### src/rtl/hamming_pkg.sv
// Shared Hamming helpers for encoder and decoder: parity-width and codeword-width derivation.
// Build option: define HAMMING_SECDED_EN to append an overall even-parity bit (SECDED).
package hamming_pkg;

`ifdef HAMMING_SECDED_EN
    localparam int unsigned SecdedW = 1;
`else
    localparam int unsigned SecdedW = 0;
`endif

    typedef logic [1:0] occ_t;

    // Smallest r with 2^r >= data + r + 1.
    function automatic int unsigned par_w_f(input int unsigned dw);
        int unsigned r;
        r = 1;
        while ((32'd1 << r) < dw + r + 1) r = r + 1;
        return r;
    endfunction

    function automatic bit is_par_pos(input int unsigned pos);
        return (pos != 0) && ((pos & (pos - 1)) == 0);
    endfunction

    function automatic int unsigned ham_w_f(input int unsigned dw);
        return dw + par_w_f(dw);
    endfunction

    function automatic int unsigned cw_w_f(input int unsigned dw);
        return ham_w_f(dw) + SecdedW;
    endfunction

    // Data positions (1-based) covered by the parity bit at position 2^k.
    function automatic logic [31:0] par_mask(input int unsigned k);
        logic [31:0] m;
        m = '0;
        for (int unsigned p = 1; p < 32; p++) begin
            if (((p >> k) & 32'd1) == 32'd1 && !is_par_pos(p)) m[p-1] = 1'b1;
        end
        return m;
    endfunction

endpackage

### src/rtl/hamming_par_gen.sv
// Combinational Hamming codeword generator: data word in, codeword out (position i on bit i-1).
// Build option: HAMMING_SECDED_EN adds the overall parity bit in the MSB.
module hamming_par_gen
    import hamming_pkg::*;
#(
    parameter int unsigned DATA_W = 4,
    parameter int unsigned CW_W   = cw_w_f(DATA_W)
) (
    input  logic [DATA_W-1:0] data_i,
    output logic [CW_W-1:0]   cw_o
);

    localparam int unsigned HamW = ham_w_f(DATA_W);
    localparam int unsigned ParW = par_w_f(DATA_W);

    logic [HamW-1:0] data_pos;
    logic [HamW-1:0] ham;

    // Non-parity position p holds data bit p-1-clog2(p): the powers of two below p are skipped.
    for (genvar p = 1; p <= HamW; p++) begin : g_pos
        if (is_par_pos(p)) begin : g_par
            assign data_pos[p-1] = 1'b0;
        end else begin : g_dat
            assign data_pos[p-1] = data_i[p-1-$clog2(p)];
            assign ham[p-1]      = data_pos[p-1];
        end
    end

    for (genvar k = 0; k < ParW; k++) begin : g_parity
        localparam logic [31:0] Mask = par_mask(k);
        assign ham[(1 << k) - 1] = ^(data_pos & Mask[HamW-1:0]);
    end

`ifdef HAMMING_SECDED_EN
    assign cw_o = {^ham, ham};
`else
    assign cw_o = ham;
`endif

endmodule

### src/rtl/hamming_enc.sv
// Hamming encoder with valid/ready handshake, 2-entry codeword FIFO and delivered-word counter.
// Build option: HAMMING_SECDED_EN widens the codeword by one overall-parity bit.
module hamming_enc
    import hamming_pkg::*;
#(
    parameter  int unsigned DATA_W = 4,
    localparam int unsigned PAR_W  = par_w_f(DATA_W),
    localparam int unsigned CW_W   = DATA_W + PAR_W + SecdedW
) (
    input  logic              clk,
    input  logic              rst,
    input  logic [DATA_W-1:0] din,
    input  logic              din_val,
    output logic              din_rdy,
    output logic [CW_W-1:0]   eout,
    output logic              eout_val,
    input  logic              eout_rdy,
    output logic [15:0]       word_cnt
);

    logic [CW_W-1:0] cw;
    logic [CW_W-1:0] mem_q [2];
    logic            wr_ptr_q;
    logic            rd_ptr_q;
    occ_t            cnt_q, cnt_d;
    logic            rdy_q;
    logic [15:0]     word_cnt_q;
    logic            push, pop;

    hamming_par_gen #(
        .DATA_W(DATA_W),
        .CW_W  (CW_W)
    ) u_par_gen (
        .data_i(din),
        .cw_o  (cw)
    );

    assign push = din_val && rdy_q;
    assign pop  = eout_val && eout_rdy;

    always_comb begin
        cnt_d = cnt_q + {1'b0, push} - {1'b0, pop};
    end

    // Ready is registered from next occupancy so it never sees eout_rdy combinationally.
    always_ff @(posedge clk or negedge rst) begin
        if (!rst) begin
            cnt_q      <= '0;
            wr_ptr_q   <= 1'b0;
            rd_ptr_q   <= 1'b0;
            rdy_q      <= 1'b0;
            word_cnt_q <= '0;
        end else begin
            cnt_q <= cnt_d;
            rdy_q <= (cnt_d < 2'd2);
            if (push) wr_ptr_q <= ~wr_ptr_q;
            if (pop) begin
                rd_ptr_q   <= ~rd_ptr_q;
                word_cnt_q <= word_cnt_q + 16'd1;
            end
        end
    end

    always_ff @(posedge clk) begin
        if (push) mem_q[wr_ptr_q] <= cw;
    end

    assign din_rdy  = rdy_q;
    assign eout_val = (cnt_q != 2'd0);
    assign eout     = eout_val ? mem_q[rd_ptr_q] : '0;
    assign word_cnt = word_cnt_q;

endmodule

### config.mk
export PLATFORM = asap7
export DESIGN_NAME = hamming_enc
export DESIGN_NICKNAME = d
export VERILOG_FILES = /design/src/rtl/hamming_pkg.sv /design/src/rtl/hamming_par_gen.sv /design/src/rtl/hamming_enc.sv
export SDC_FILE = /design/constraint.sdc
export NUM_CORES = 1
export LEC_CHECK = 0
export ABC_AREA = 0
export BUFFER_PORTS_ARGS = -buffer_cell BUFx2_ASAP7_75t_R
export CAP_MARGIN = 10
export CORE_MARGIN = 1
export CORE_UTILIZATION = 29
export CORNER = TC
export CTS_BUF_LIST = BUFx2_ASAP7_75t_R BUFx4_ASAP7_75t_R BUFx8_ASAP7_75t_R
export DETAILED_ROUTE_END_ITERATION = 12
export PLACE_DENSITY = 0.52
export SYNTH_ARGS = -nofsm -noshare
export SYNTH_HDL_FRONTEND = slang
export SYNTH_SLANG_ARGS = --single-unit
### constraint.sdc
# times in ps, capacitances in fF
create_clock -name clk -period 640 [get_ports clk]
set_input_delay 64 -clock clk [delete_from_list [all_inputs] [get_ports clk]]
set_output_delay 64 -clock clk [all_outputs]
set_load 2 [all_outputs]
=== Yosys cells after proc, flatten, opt, wreduce, memory -nomap -nowiden ===
Memories as Yosys holds them, arrays and structs flattened.
Cells that the tools add are included.

* Register bits: 21
* RAM bits: 14
* Input port bits: 8
* Output and inout bits: 25
* Word-level logic and storage cells: 21
* Memories kept: 1

* $add $sub $neg: 3
* Magnitude comparators: 1
* Mux-type cells: 3
* Bitwise logic cells: 2
* Reductions and logical operators: 6

{| class="wikitable"
|+ Memory list
! name !! words !! bits a word !! rd ports !! clocked after memory_dff !! wr ports !! RTL line !! RTL
|-
| mem_q || 2 || 7 || 1 || 0 || 1 || hamming_enc.sv:22 || <nowiki>logic [CW_W-1:0] mem_q [2];</nowiki>
|}

{| class="wikitable"
|+ Operators by type and width
! kind !! number
|-
| $reduce_xor A7 Y1 || 3
|-
| $add A16 B1 Y16 const B || 1
|-
| $mux W7 || 1
|-
| $add A2 B1 Y2 || 1
|-
| $logic_and A1 B1 Y1 || 2
|-
| $lt A2 B2 Y1 const B || 1
|-
| $mux W1 || 2
|-
| $not A1 Y1 || 2
|-
| $reduce_bool A2 Y1 || 1
|-
| $sub A2 B1 Y2 || 1
|}

=== Longest topological paths before layout ===
Gate-level depths: netlist (run 1).

* Depth in word-level cells: 4
* Depth in mapped cells: 5

=== Cells and area by module ===
From an unflattened synthesis (run 1), not the netlist that was laid out.

* Cells, all modules: 174
* Area total of the unflattened synthesis: 25.515 um^2

{| class="wikitable"
|+ By module, submodules not included
! module !! times used !! cells an instance !! area an instance (um^2)
|-
| hamming_enc || 1 || 165 || 24.349
|-
| hamming_par_gen || 1 || 9 || 1.166
|}

=== Worst setup path before layout (run 1) ===
OpenSTA, ideal clock, no wires.

* Path type: register -> register
* Start: reg word_cnt_q[0], in the netlist word_cnt[0]
* End: reg word_cnt_q[12], in the netlist word_cnt[12]
* Arrival: 223.2 ps
* Path slack: 389.8 ps
* Stages on the path, launching flop included: 6
* Buffers on the path: 1
* Clock period less this slack: 250.2 ps
* Path through: DFFASRHQNx1 -> OR4x1 -> OR3x1 -> BUFx6f -> OR4x1 -> XNOR2x1

* Word-level cells in the longest chain between the ends: 1

{| class="wikitable"
|+ Ends and longest elaborated chain
! what !! RTL line !! RTL
|-
| from (decl) || hamming_enc.sv:27 || <nowiki>logic [15:0] word_cnt_q;</nowiki>
|-
| from (signal assigned) || hamming_enc.sv:59 || <nowiki>word_cnt_q <= word_cnt_q + 16'd1;</nowiki>
|-
| $add A16 B1 Y16 || hamming_enc.sv:59 ||
|}

Every way passes these cells.
A chain may end at the register's enable or synchronous reset.

=== Worst setup path in the final report (run 1) ===
* Start: reg cnt_q[0]
* End: out eout[2]

* Word-level cells in the longest chain between the ends: 2

{| class="wikitable"
|+ Ends and longest elaborated chain
! what !! RTL line !! RTL
|-
| from (decl) || hamming_enc.sv:25 || <nowiki>occ_t cnt_q, cnt_d;</nowiki>
|-
| from (signal assigned) || hamming_enc.sv:54 || <nowiki>cnt_q <= cnt_d;</nowiki>
|-
| $reduce_bool A2 Y1 || hamming_enc.sv:69 || <nowiki>assign eout_val = (cnt_q != 2'd0);</nowiki>
|-
| $mux W7 || hamming_enc.sv:70 || <nowiki>assign eout = eout_val ? mem_q[rd_ptr_q] : '0;</nowiki>
|-
| to (decl) || hamming_enc.sv:15 || <nowiki>output logic [CW_W-1:0] eout,</nowiki>
|}

Every way passes these cells.

==> impl_metrics.py, run 1 <==
metrics = {
    "outcome": {
        "outcome": "complete, no violations",
    },
    "floorplanning": {
        "die-area_um2": 127,
        "rows": 34,
        "io_pins": 33,
        "die-height_um": 11.3,
        "coreArea_um2": 84.8,
        "die_w_um": 11.3,
        "initial_utilization_pct": 29.4,
    },
    "timing": {
        "rsz0062_at_grt": "no",
        "tns_ps": 0,
        "slew_headroom_pct": 56.7,
        "setup_viol": 0,
        "skew_ps": 4.09,
        "tightest_slew_ps": 138,
        "fin_crit_ps": 321,
        "hold_viol": 0,
        "min_period_over_period_pct": 50.2,
        "fmax_mhz": 3110,
        "maxSlewViolCount": 0,
    },
    "logic_synthesis": {
        "seq_area_frac_synth_pct": 48.4,
        "ys_seq_elements": 35,
        "yosys.area.top_type_share_pct": 32.0,
        "yosys-top-cells-count": "INVx1, DFFASRHQNx1, NAND2x1, XNOR2x2, DFFHQNx1",
        "syn_area_um2": 24.9,
        "postSynthCellCount": 169,
        "yosys_warnings": 1,
        "synthArstFlopShare_pct": 60.0,
        "syn_area_per_cell_um2": 0.147,
        "synth_cell_types": 22,
        "synth_top_cell_by_area": "DFFASRHQNx1",
        "synth_ff_type": "DFFASRHQNx1",
        "synth.most_common_cell": "INVx1",
        "ys_top_cells_by_area": "DFFASRHQNx1, DFFHQNx1, XNOR2x2",
    },
    "placement": {
        "io_buffers": 32,
        "gp_congestion": 0.503,
        "place_area_um2": 29.7,
        "hpwl_um": 306,
    },
    "critical_path": {
        "path_max_fanout": 10,
        "r2r-start": "word_cnt[1]$_DFFE_PN0P_",
        "max_stage_delay_ps": 76,
        "crit_arrival_ps": 257,
        "end_kind": "output pin",
        "required_ps": 576,
        "critPathLaunchType": "flop",
        "cp-startpoint": "cnt_q[0]$_DFF_PN0_",
        "slowest_stage": "DFFASRHQNx1",
        "reg2regPathDepth": 4,
        "path_cells": "AND2x2, INVx1, OA211x2, BUFx2",
        "critPathKind": "reg -> out",
    },
    "clock_network": {
        "cts_setup_buffers": 0,
        "cts_made_buffers": 5,
        "cts-htree-levels": 2,
        "clk_path_buf_depth": 2,
        "cts.hold.buffers_added": 0,
        "clock-root-buffer": "BUFx2",
        "cts_tree": "built",
        "clk_latency_ps": 51,
        "cts.sinks": 35,
        "clkTransAtPathRegs_ps": 32,
        "cts_resized": 0,
    },
    "layout": {
        "area_delta_synth_final_pct": 21.7,
        "utilization_pct": 35.7,
        "final_cell_area_um2": 30.3,
        "diodes": 0,
        "nNetsFinal": 231,
        "drive_gt1_share_pct": 36.6,
    },
    "flow_run": {
        "cap_viol_max_count": 0,
    },
    "worst_hold_path": {
        "hold_path.class": "in -> async",
    },
    "drt": {
        "routed_wl_um": 413,
        "dr_total_vias": 1565,
        "first_iter_violations": 18,
        "wl_per_cell_um": 1.41,
        "drc": 0,
        "antenna_left": 0,
        "avgViaCountPerCell": 5.36,
        "dr.pass1.iters": 3,
    },
    "pwr": {
        "powerDensity_nw_per_um2": 10700,
        "p_leak_nw": 19.1,
        "irDropWorstVdd_mv": 1.81,
    },
    "global_route": {
        "grt_pass1_vias": 1533,
        "grt_max_degree": 22,
        "grt_pass1_wl_um": 670,
        "grt_usage_pct": 4.18,
        "grt_overflow_total": 0,
    },
}
[layer usage]
metal | track usage [%] | vias up | wire length (µm)
M1 | - | 625 | -
M2 | 9.00 | 848 | 168
M3 | 7.91 | 62 | 194
M4 | 1.45 | 30 | 19
M5 | 2.28 | 0 | 29
M6 | 0 | 0 | 0
M7 | 0 | - | 0
[state kept, by name, indices dropped and copies added, names as in the netlist]
register / count
cnt_q: 2
word_cnt: 16
rd_ptr_q: 1
mem_q: 14
din_rdy: 1
wr_ptr_q: 1
[critical path, delay by kind of cell, from the launching register on]
family	cells	cell delay, ps
AO/OA/AOI/OAI	1	50
buffers and inverters	2	50
flip-flops	1	76
AND/OR/NAND/NOR	1	29
[cells in the final DEF (no fill, tap or decap)]
cell,synthesis,routed
OR2x2,1,1
OAI21x1,3,3
OR4x1,5,5
INVx2,0,1
XNOR2x1,4,4
AND3x1,1,1
BUFx8,0,1
BUFx2,4,37
XNOR2x2,18,18
OA21x2,11,11
OR3x1,12,12
OA211x2,7,7
OR5x1,3,3
AND4x1,4,4
AND2x2,6,6
NOR3x1,1,1
DFFASRHQNx1,21,21
TIEHIx1,1,21
AO21x1,5,5
DFFHQNx1,14,14
NAND2x1,18,18
INVx1,28,29
NOR2x1,1,1
[path summary, 6_finish.rpt]
check / end / slack [ps]
max: eout[2] / 319
min: word_cnt[6]$_DFFE_PN0P_ / 19
max reg2reg: word_cnt[13]$_DFFE_PN0P_ / 352
min reg2reg: mem_q[1][4]$_DFFE_PP_ / 64
max in group asynchronous: din_rdy$_DFF_PN0_ / 596
min in group clk: mem_q[0][4]$_DFFE_PP_ / 38
[where the power goes]
| part | switching (W) | leakage (nW) | total, W | internal, W |
|---|---|---|---|---|
| combinational | 0.0000717 | 11.4 | 0.000155 | 0.0000830 |
| sequential | 0.0000273 | 6.98 | 0.000136 | 0.000109 |
| clock | 0.0000210 | 0.657 | 0.0000348 | 0.0000139 |
| total | 0.000120 | 19.1 | 0.000326 | 0.000206 |
[cells by family after synthesis]
family | synth area share (%)
AO/OA/AOI/OAI | 10.9
XOR/XNOR | 14.4
buffers and inverters | 6.67
flip-flops | 48.4
other | 0.176
AND/OR/NAND/NOR | 19.4
[final cells by class]
type | count | area [µm²]
fillers | 449 | 54.5
flip-flops and latches | 35 | 12.0
multi-input cells | 100 | 11.2
repair buffers | 32 | 2.33
well taps | 68 | 1.98
inverters | 28 | 1.22
tie cells | 21 | 0.919
clock buffers | 6 | 0.539
clock inverters | 2 | 0.102
[stage by stage]
step,power [W],hold slack (ps),setup WS [ps],instances
2_1_floorplan,0.000258,42.8,390,189
3_3_place_gp,0.000295,64.7,363,284
3_5_place_dp,0.000295,65.1,361,284
4_1_cts,0.000329,19.2,313,292
5_1_grt,0.000340,17.4,303,292
6_report,0.000326,18.7,319,292
(Power assumes the default switching activity.)
==> run 2, diff against run 1 <==
Clock period 640 ps to 300 ps, I/O delays scaled along.
==> run 2 against run 1 <==
  * Via count increased by 3.6%
  * Largest power group unchanged
  * First-iteration DRC count increased by 33%
  * Power up 120%
  * Wire length is 2.7% higher
  * Clock power increased by 120%
  * Sequential power up 110%
  * Utilization grew 1.1 points
  * Highest routed layer unchanged
  * Largest cell class unchanged
  * Critical endpoint is now word_cnt[13]$_DFFE_PN0P_
  * Final area rose by 3.0%
==> impl_metrics.py, run 2 (same netlist as run 1, synthesis figures left out) <==
metrics = {
    "placement": {
        "pre_cts_ws_ps": 22.5,
        "gp_congestion": 0.508,
        "hpwl_um": 312,
        "io_buffers": 32,
    },
    "floorplanning": {
        "rows": 34,
        "initial_utilization_pct": 29.4,
        "die-area_um2": 127,
        "io_pins": 33,
        "die_w_um": 11.3,
        "die-height_um": 11.3,
        "coreArea_um2": 84.8,
    },
    "timing": {
        "tns_ps": 0,
        "holdWs_ps": 4.03,
        "fin_crit_ps": 285,
        "setup_viol": 0,
        "min_period_over_period_pct": 94.9,
        "fmax_mhz": 3510,
        "rsz0062_at_grt": "no",
        "hold_viol": 0,
        "tightest_slew_ps": 131,
        "maxSlewViolCount": 0,
        "setup_ws_ps": 15.3,
        "skew_ps": 5.00,
        "slew_headroom_pct": 59.1,
    },
    "critical_path": {
        "path_buf_inv": 0,
        "critPathLaunchType": "flop",
        "required_ps": 336,
        "cpLargestDelayFamily": "simple AND/OR/NAND/NOR gates",
        "critPathKind": "reg -> reg",
        "end_kind": "flop",
        "crit_arrival_ps": 320,
        "path_max_fanout": 13,
        "path_cells": "OR4x1, OR3x1, OR5x1, XNOR2x2",
        "max_stage_delay_ps": 75,
        "slowest_stage": "DFFASRHQNx1",
    },
    "layout": {
        "seq_area_um2": 12.0,
        "final_cell_mix": "BUFx2, INVx1, DFFASRHQNx1, TIEHIx1",
        "multi_input_area_um2": 11.2,
        "final_common_cell": "BUFx2",
        "largest_reg_flops": 16,
        "drive_gt1_share_pct": 40.0,
        "nFillCells": 437,
        "nNetsFinal": 242,
        "area_delta_synth_final_pct": 25.3,
        "diodes": 0,
    },
    "drt": {
        "routed_wl_um": 424,
        "wl_per_cell_um": 1.40,
        "antenna_left": 0,
        "avgViaCountPerCell": 5.35,
        "dr_total_vias": 1622,
        "dr.pass1.iters": 3,
        "first_iter_violations": 24,
        "drc": 0,
    },
    "clock_network": {
        "clk_path_buf_depth": 2,
        "cts.sinks": 35,
        "clock-root-buffer": "BUFx2",
        "clk_latency_ps": 52,
        "clkTransAtPathRegs_ps": 34,
        "cts_tree": "built",
        "cts_made_buffers": 5,
        "cts-htree-levels": 2,
    },
    "pwr": {
        "powerDensity_nw_per_um2": 22900,
        "p_leak_nw": 20.1,
        "seqPwrFrac_pct": 39.8,
        "swShare_pct": 36.6,
        "p_int_w": 0.000453,
        "irDropWorstVdd_mv": 3.52,
        "pwr-share-clk_pct": 10.9,
        "power_frac_comb_pct": 49.3,
        "switching_power_w": 0.000261,
    },
    "worst_hold_path": {
        "hold_path.class": "in -> reg",
    },
    "global_route": {
        "grt_pass1_wl_um": 687,
        "grt_max_degree": 16,
        "grt_overflow_total": 0,
        "grt_usage_pct": 4.30,
        "grt_pass1_vias": 1549,
    },
    "flow_run": {
        "cap_viol_max_count": 0,
    },
    "outcome": {
        "outcome": "complete, no violations",
    },
}
[run 2: cell count changes in the layout (fill, tap and decap cells not counted)]
cell   change
INVx1      -1
INVx3      +1
BUFx3      +5
BUFx2      +6
[run 2: final timing paths]
path	startpoint	to	slack, ps	cells after the start
max	word_cnt[3]$_DFFE_PN0P_	word_cnt[13]$_DFFE_PN0P_	15	4
min	din[0]	mem_q[0][2]$_DFFE_PP_	4	2
max reg2reg	word_cnt[3]$_DFFE_PN0P_	word_cnt[13]$_DFFE_PN0P_	15	4
min reg2reg	mem_q[1][6]$_DFFE_PP_	mem_q[1][6]$_DFFE_PP_	64	2
max in group asynchronous	rst	cnt_q[0]$_DFF_PN0_	229	4
min in group asynchronous	rst	word_cnt[1]$_DFFE_PN0P_	8	3
[run 2: power by group through the flow]
stage | Combinational (W) | Clock (W) | Sequential (W)
6_report | 0.000352 | 0.0000779 | 0.000284
4_1_cts | 0.000353 | 0.0000803 | 0.000286
3_3_place_gp | 0.000350 | 0 | 0.000291
2_1_floorplan | 0.000270 | 0 | 0.000281
5_1_grt | 0.000372 | 0.0000839 | 0.000290
3_5_place_dp | 0.000350 | 0 | 0.000292
[run 2: per-stage QoR]
stage / cell area [µm²] / util [%] / power [W] / cells
after CTS: 30.9 / 36.4 / 0.000719 / 299
after global routing: 31.2 / 36.8 / 0.000745 / 303
after global placement: 30.0 / 35.4 / 0.000640 / 288
final: 31.2 / 36.8 / 0.000714 / 303
after floorplan: 25.8 / - / 0.000551 / 189
after detailed placement: 30.0 / 35.4 / 0.000642 / 288
[run 2: final cells by class]
class                   count  share of cell area (%)
flip-flops and latches     35                    38.6
multi-input cells         100                    35.7
repair buffers             43                    10.3
well taps                  68                    6.36
inverters                  28                    3.93
tie cells                  21                    2.94
clock buffers               6                    1.73
clock inverters             2                   0.421
[run 2: timing repair]
| action | 4_1_cts | 5_1_grt |
|---|---|---|
| setup buffers | 0 | 1 |
| hold buffers | 3 | 3 |
| resized for setup | 0 | 0 |
| endpoints found under the hold margin | 21 | 3 |
| setup endpoints to repair | 0 | 5 |
[run 2: worst reg2reg max path, stage delays in order (launching register included)]
cell and delay (ps):
DFFASRHQNx1 75, OR4x1 42, OR3x1 63, OR5x1 59, XNOR2x2 30
[run 2: routing by layer]
layer | up-vias | wire [µm] | track usage [%]
M6 | 0 | 0 | 0
M7 | - | 0 | 0
M1 | 648 | - | -
M4 | 30 | 24 | 1.52
M2 | 876 | 165 | 8.84
M5 | 0 | 29 | 2.25
M3 | 68 | 205 | 8.50
==> run 3, diff against run 2 <==
==> constraint.sdc (replaced) <==
# times in ps, capacitances in fF
create_clock -name clk -period 300 [get_ports clk]
set_input_delay 15 -clock clk [delete_from_list [all_inputs] [get_ports clk]]
set_output_delay 15 -clock clk [all_outputs]
set_load 2 [all_outputs]
==> run 3 against run 2 <==
  * Count of clock-buffer cells in the layout unchanged
  * Highest routed layer unchanged
  * Critical path type unchanged
  * Clock power about the same
  * Critical path depth stayed put
  * Sequential power hardly changed
  * Power shrank 0.57%
  * Global-route usage about the same
  * Die area did not move
==> impl_metrics.py, run 3 (same netlist as run 1, synthesis figures left out) <==
metrics = {
    "layout": {
        "utilization_pct": 36.9,
        "final_cell_mix": "BUFx2, INVx1, DFFASRHQNx1, TIEHIx1",
        "final_cell_area_um2": 31.3,
        "nFillCells": 444,
        "seq_area_um2": 12.0,
        "drive_gt1_share_pct": 40.5,
        "final_common_cell": "BUFx2",
        "area_delta_synth_final_pct": 25.8,
        "diodes": 0,
        "largest_reg_flops": 16,
        "multi_input_area_um2": 11.2,
        "nNetsFinal": 244,
    },
    "critical_path": {
        "crit_arrival_ps": 320,
        "slowest_stage": "DFFASRHQNx1",
        "path_cells": "OR4x1, OR3x1, OR5x1, XNOR2x2",
        "required_ps": 336,
        "r2r_slack_ps": 15,
        "path_max_fanout": 13,
        "end_kind": "flop",
        "cp-startpoint": "word_cnt[3]$_DFFE_PN0P_",
        "max_stage_delay_ps": 75,
        "critPathKind": "reg -> reg",
        "r2r-start": "word_cnt[3]$_DFFE_PN0P_",
        "worstReg2RegEnd": "word_cnt[13]$_DFFE_PN0P_",
        "critPathLaunchType": "flop",
        "crit_end": "word_cnt[13]$_DFFE_PN0P_",
        "reg2regPathDepth": 4,
    },
    "drt": {
        "wl_per_cell_um": 1.39,
        "m2_length_um": 171,
        "drc": 0,
        "dr_total_vias": 1632,
        "m3_wirelength_um": 206,
        "antenna_left": 0,
        "routed_wl_um": 424,
        "avgViaCountPerCell": 5.35,
        "first_iter_violations": 14,
        "dr.pass1.iters": 3,
        "wl_m4_um": 17,
    },
    "floorplanning": {
        "die-height_um": 11.3,
        "die-area_um2": 127,
        "initial_utilization_pct": 29.4,
        "coreArea_um2": 84.8,
        "rows": 34,
        "io_pins": 33,
        "die_w_um": 11.3,
    },
    "global_route": {
        "grt_usage_pct": 4.31,
        "grt_pass1_vias": 1551,
        "grt_max_degree": 22,
        "grt_overflow_total": 0,
        "grt_pass1_wl_um": 687,
    },
    "timing": {
        "slew_headroom_pct": 57.1,
        "tightest_slew_ps": 137,
        "setup_viol": 0,
        "hold_viol": 0,
        "skew_ps": 4.81,
        "maxSlewViolCount": 0,
        "fmax_mhz": 3510,
        "fin_crit_ps": 285,
        "rsz0062_at_grt": "no",
        "min_period_over_period_pct": 94.9,
        "holdWs_ps": 4.69,
        "tns_ps": 0,
    },
    "worst_hold_path": {
        "whs_path_depth": 3,
        "hold_path.class": "in -> reg",
    },
    "clock_network": {
        "cts_made_buffers": 5,
        "cts_setup_buffers": 0,
        "cts_tree": "built",
        "cts.sinks": 35,
        "clk_path_buf_depth": 2,
        "cts_resized": 0,
        "clk_latency_ps": 52,
        "clkTransAtPathRegs_ps": 36,
        "cts.hold.buffers_added": 9,
        "cts-htree-levels": 2,
        "clock-root-buffer": "BUFx2",
    },
    "outcome": {
        "outcome": "complete, no violations",
    },
    "placement": {
        "place_area_um2": 29.9,
        "hpwl_um": 311,
        "gp_congestion": 0.509,
        "io_buffers": 32,
    },
    "pwr": {
        "powerDensity_nw_per_um2": 22700,
        "irDropWorstVdd_mv": 3.48,
        "p_leak_nw": 20.1,
    },
    "flow_run": {
        "cap_viol_max_count": 0,
    },
}
[run 3: through the flow]
stage / total power (W) / instances / setup WS, ps
2_1_floorplan: 0.000551 / 189 / 49.8
3_3_place_gp: 0.000637 / 287 / 27.2
3_5_place_dp: 0.000639 / 287 / 22.3
4_1_cts: 0.000717 / 304 / 14.7
5_1_grt: 0.000741 / 305 / 7.75
6_report: 0.000710 / 305 / 15.2
[run 3: power by group]
part	switching [W]	internal, W	leakage [nW]	total [W]
registers	0.0000540	0.000232	6.98	0.000286
clock network	0.0000477	0.0000304	0.708	0.0000781
logic	0.000160	0.000186	12.4	0.000346
[run 3: final cells by class]
type                    instances  area share (%)
tie cells                      21            2.93
flip-flops and latches         35            38.5
clock buffers                   6            1.72
multi-input cells             100            35.6
well taps                      68            6.33
inverters                      28            3.91
clock inverters                 2           0.419
repair buffers                 45            10.6
[run 3: worst min-delay path by stage]
stage | start | slack, ps | end
detailed placement | rst | 33 | word_cnt[6]$_DFFE_PN0P_
CTS | din[1] | 2 | mem_q[0][4]$_DFFE_PP_
global placement | rst | 33 | word_cnt[6]$_DFFE_PN0P_
global route | din[0] | 0.6 | mem_q[0][2]$_DFFE_PP_
floorplan | rst | -6 | cnt_q[0]$_DFF_PN0_
finish | din[0] | 5 | mem_q[0][2]$_DFFE_PP_
[run 3: routing by layer]
layer | share of wire (%) | track usage, % | up-vias
M3 | 49 | 8.50 | 60
M5 | 6.8 | 2.31 | 0
M4 | 4.0 | 1.29 | 33
M1 | - | - | 652
M2 | 40 | 9.08 | 887
M7 | 0 | 0 | -
M6 | 0 | 0 | 0
[run 3: critical path, delay by kind of cell, from the launching register on]
kind                      cells  cell delay, ps
xor gates and xnor gates      1              30
and+or+nand+nor               3             161
DFF                           1              75
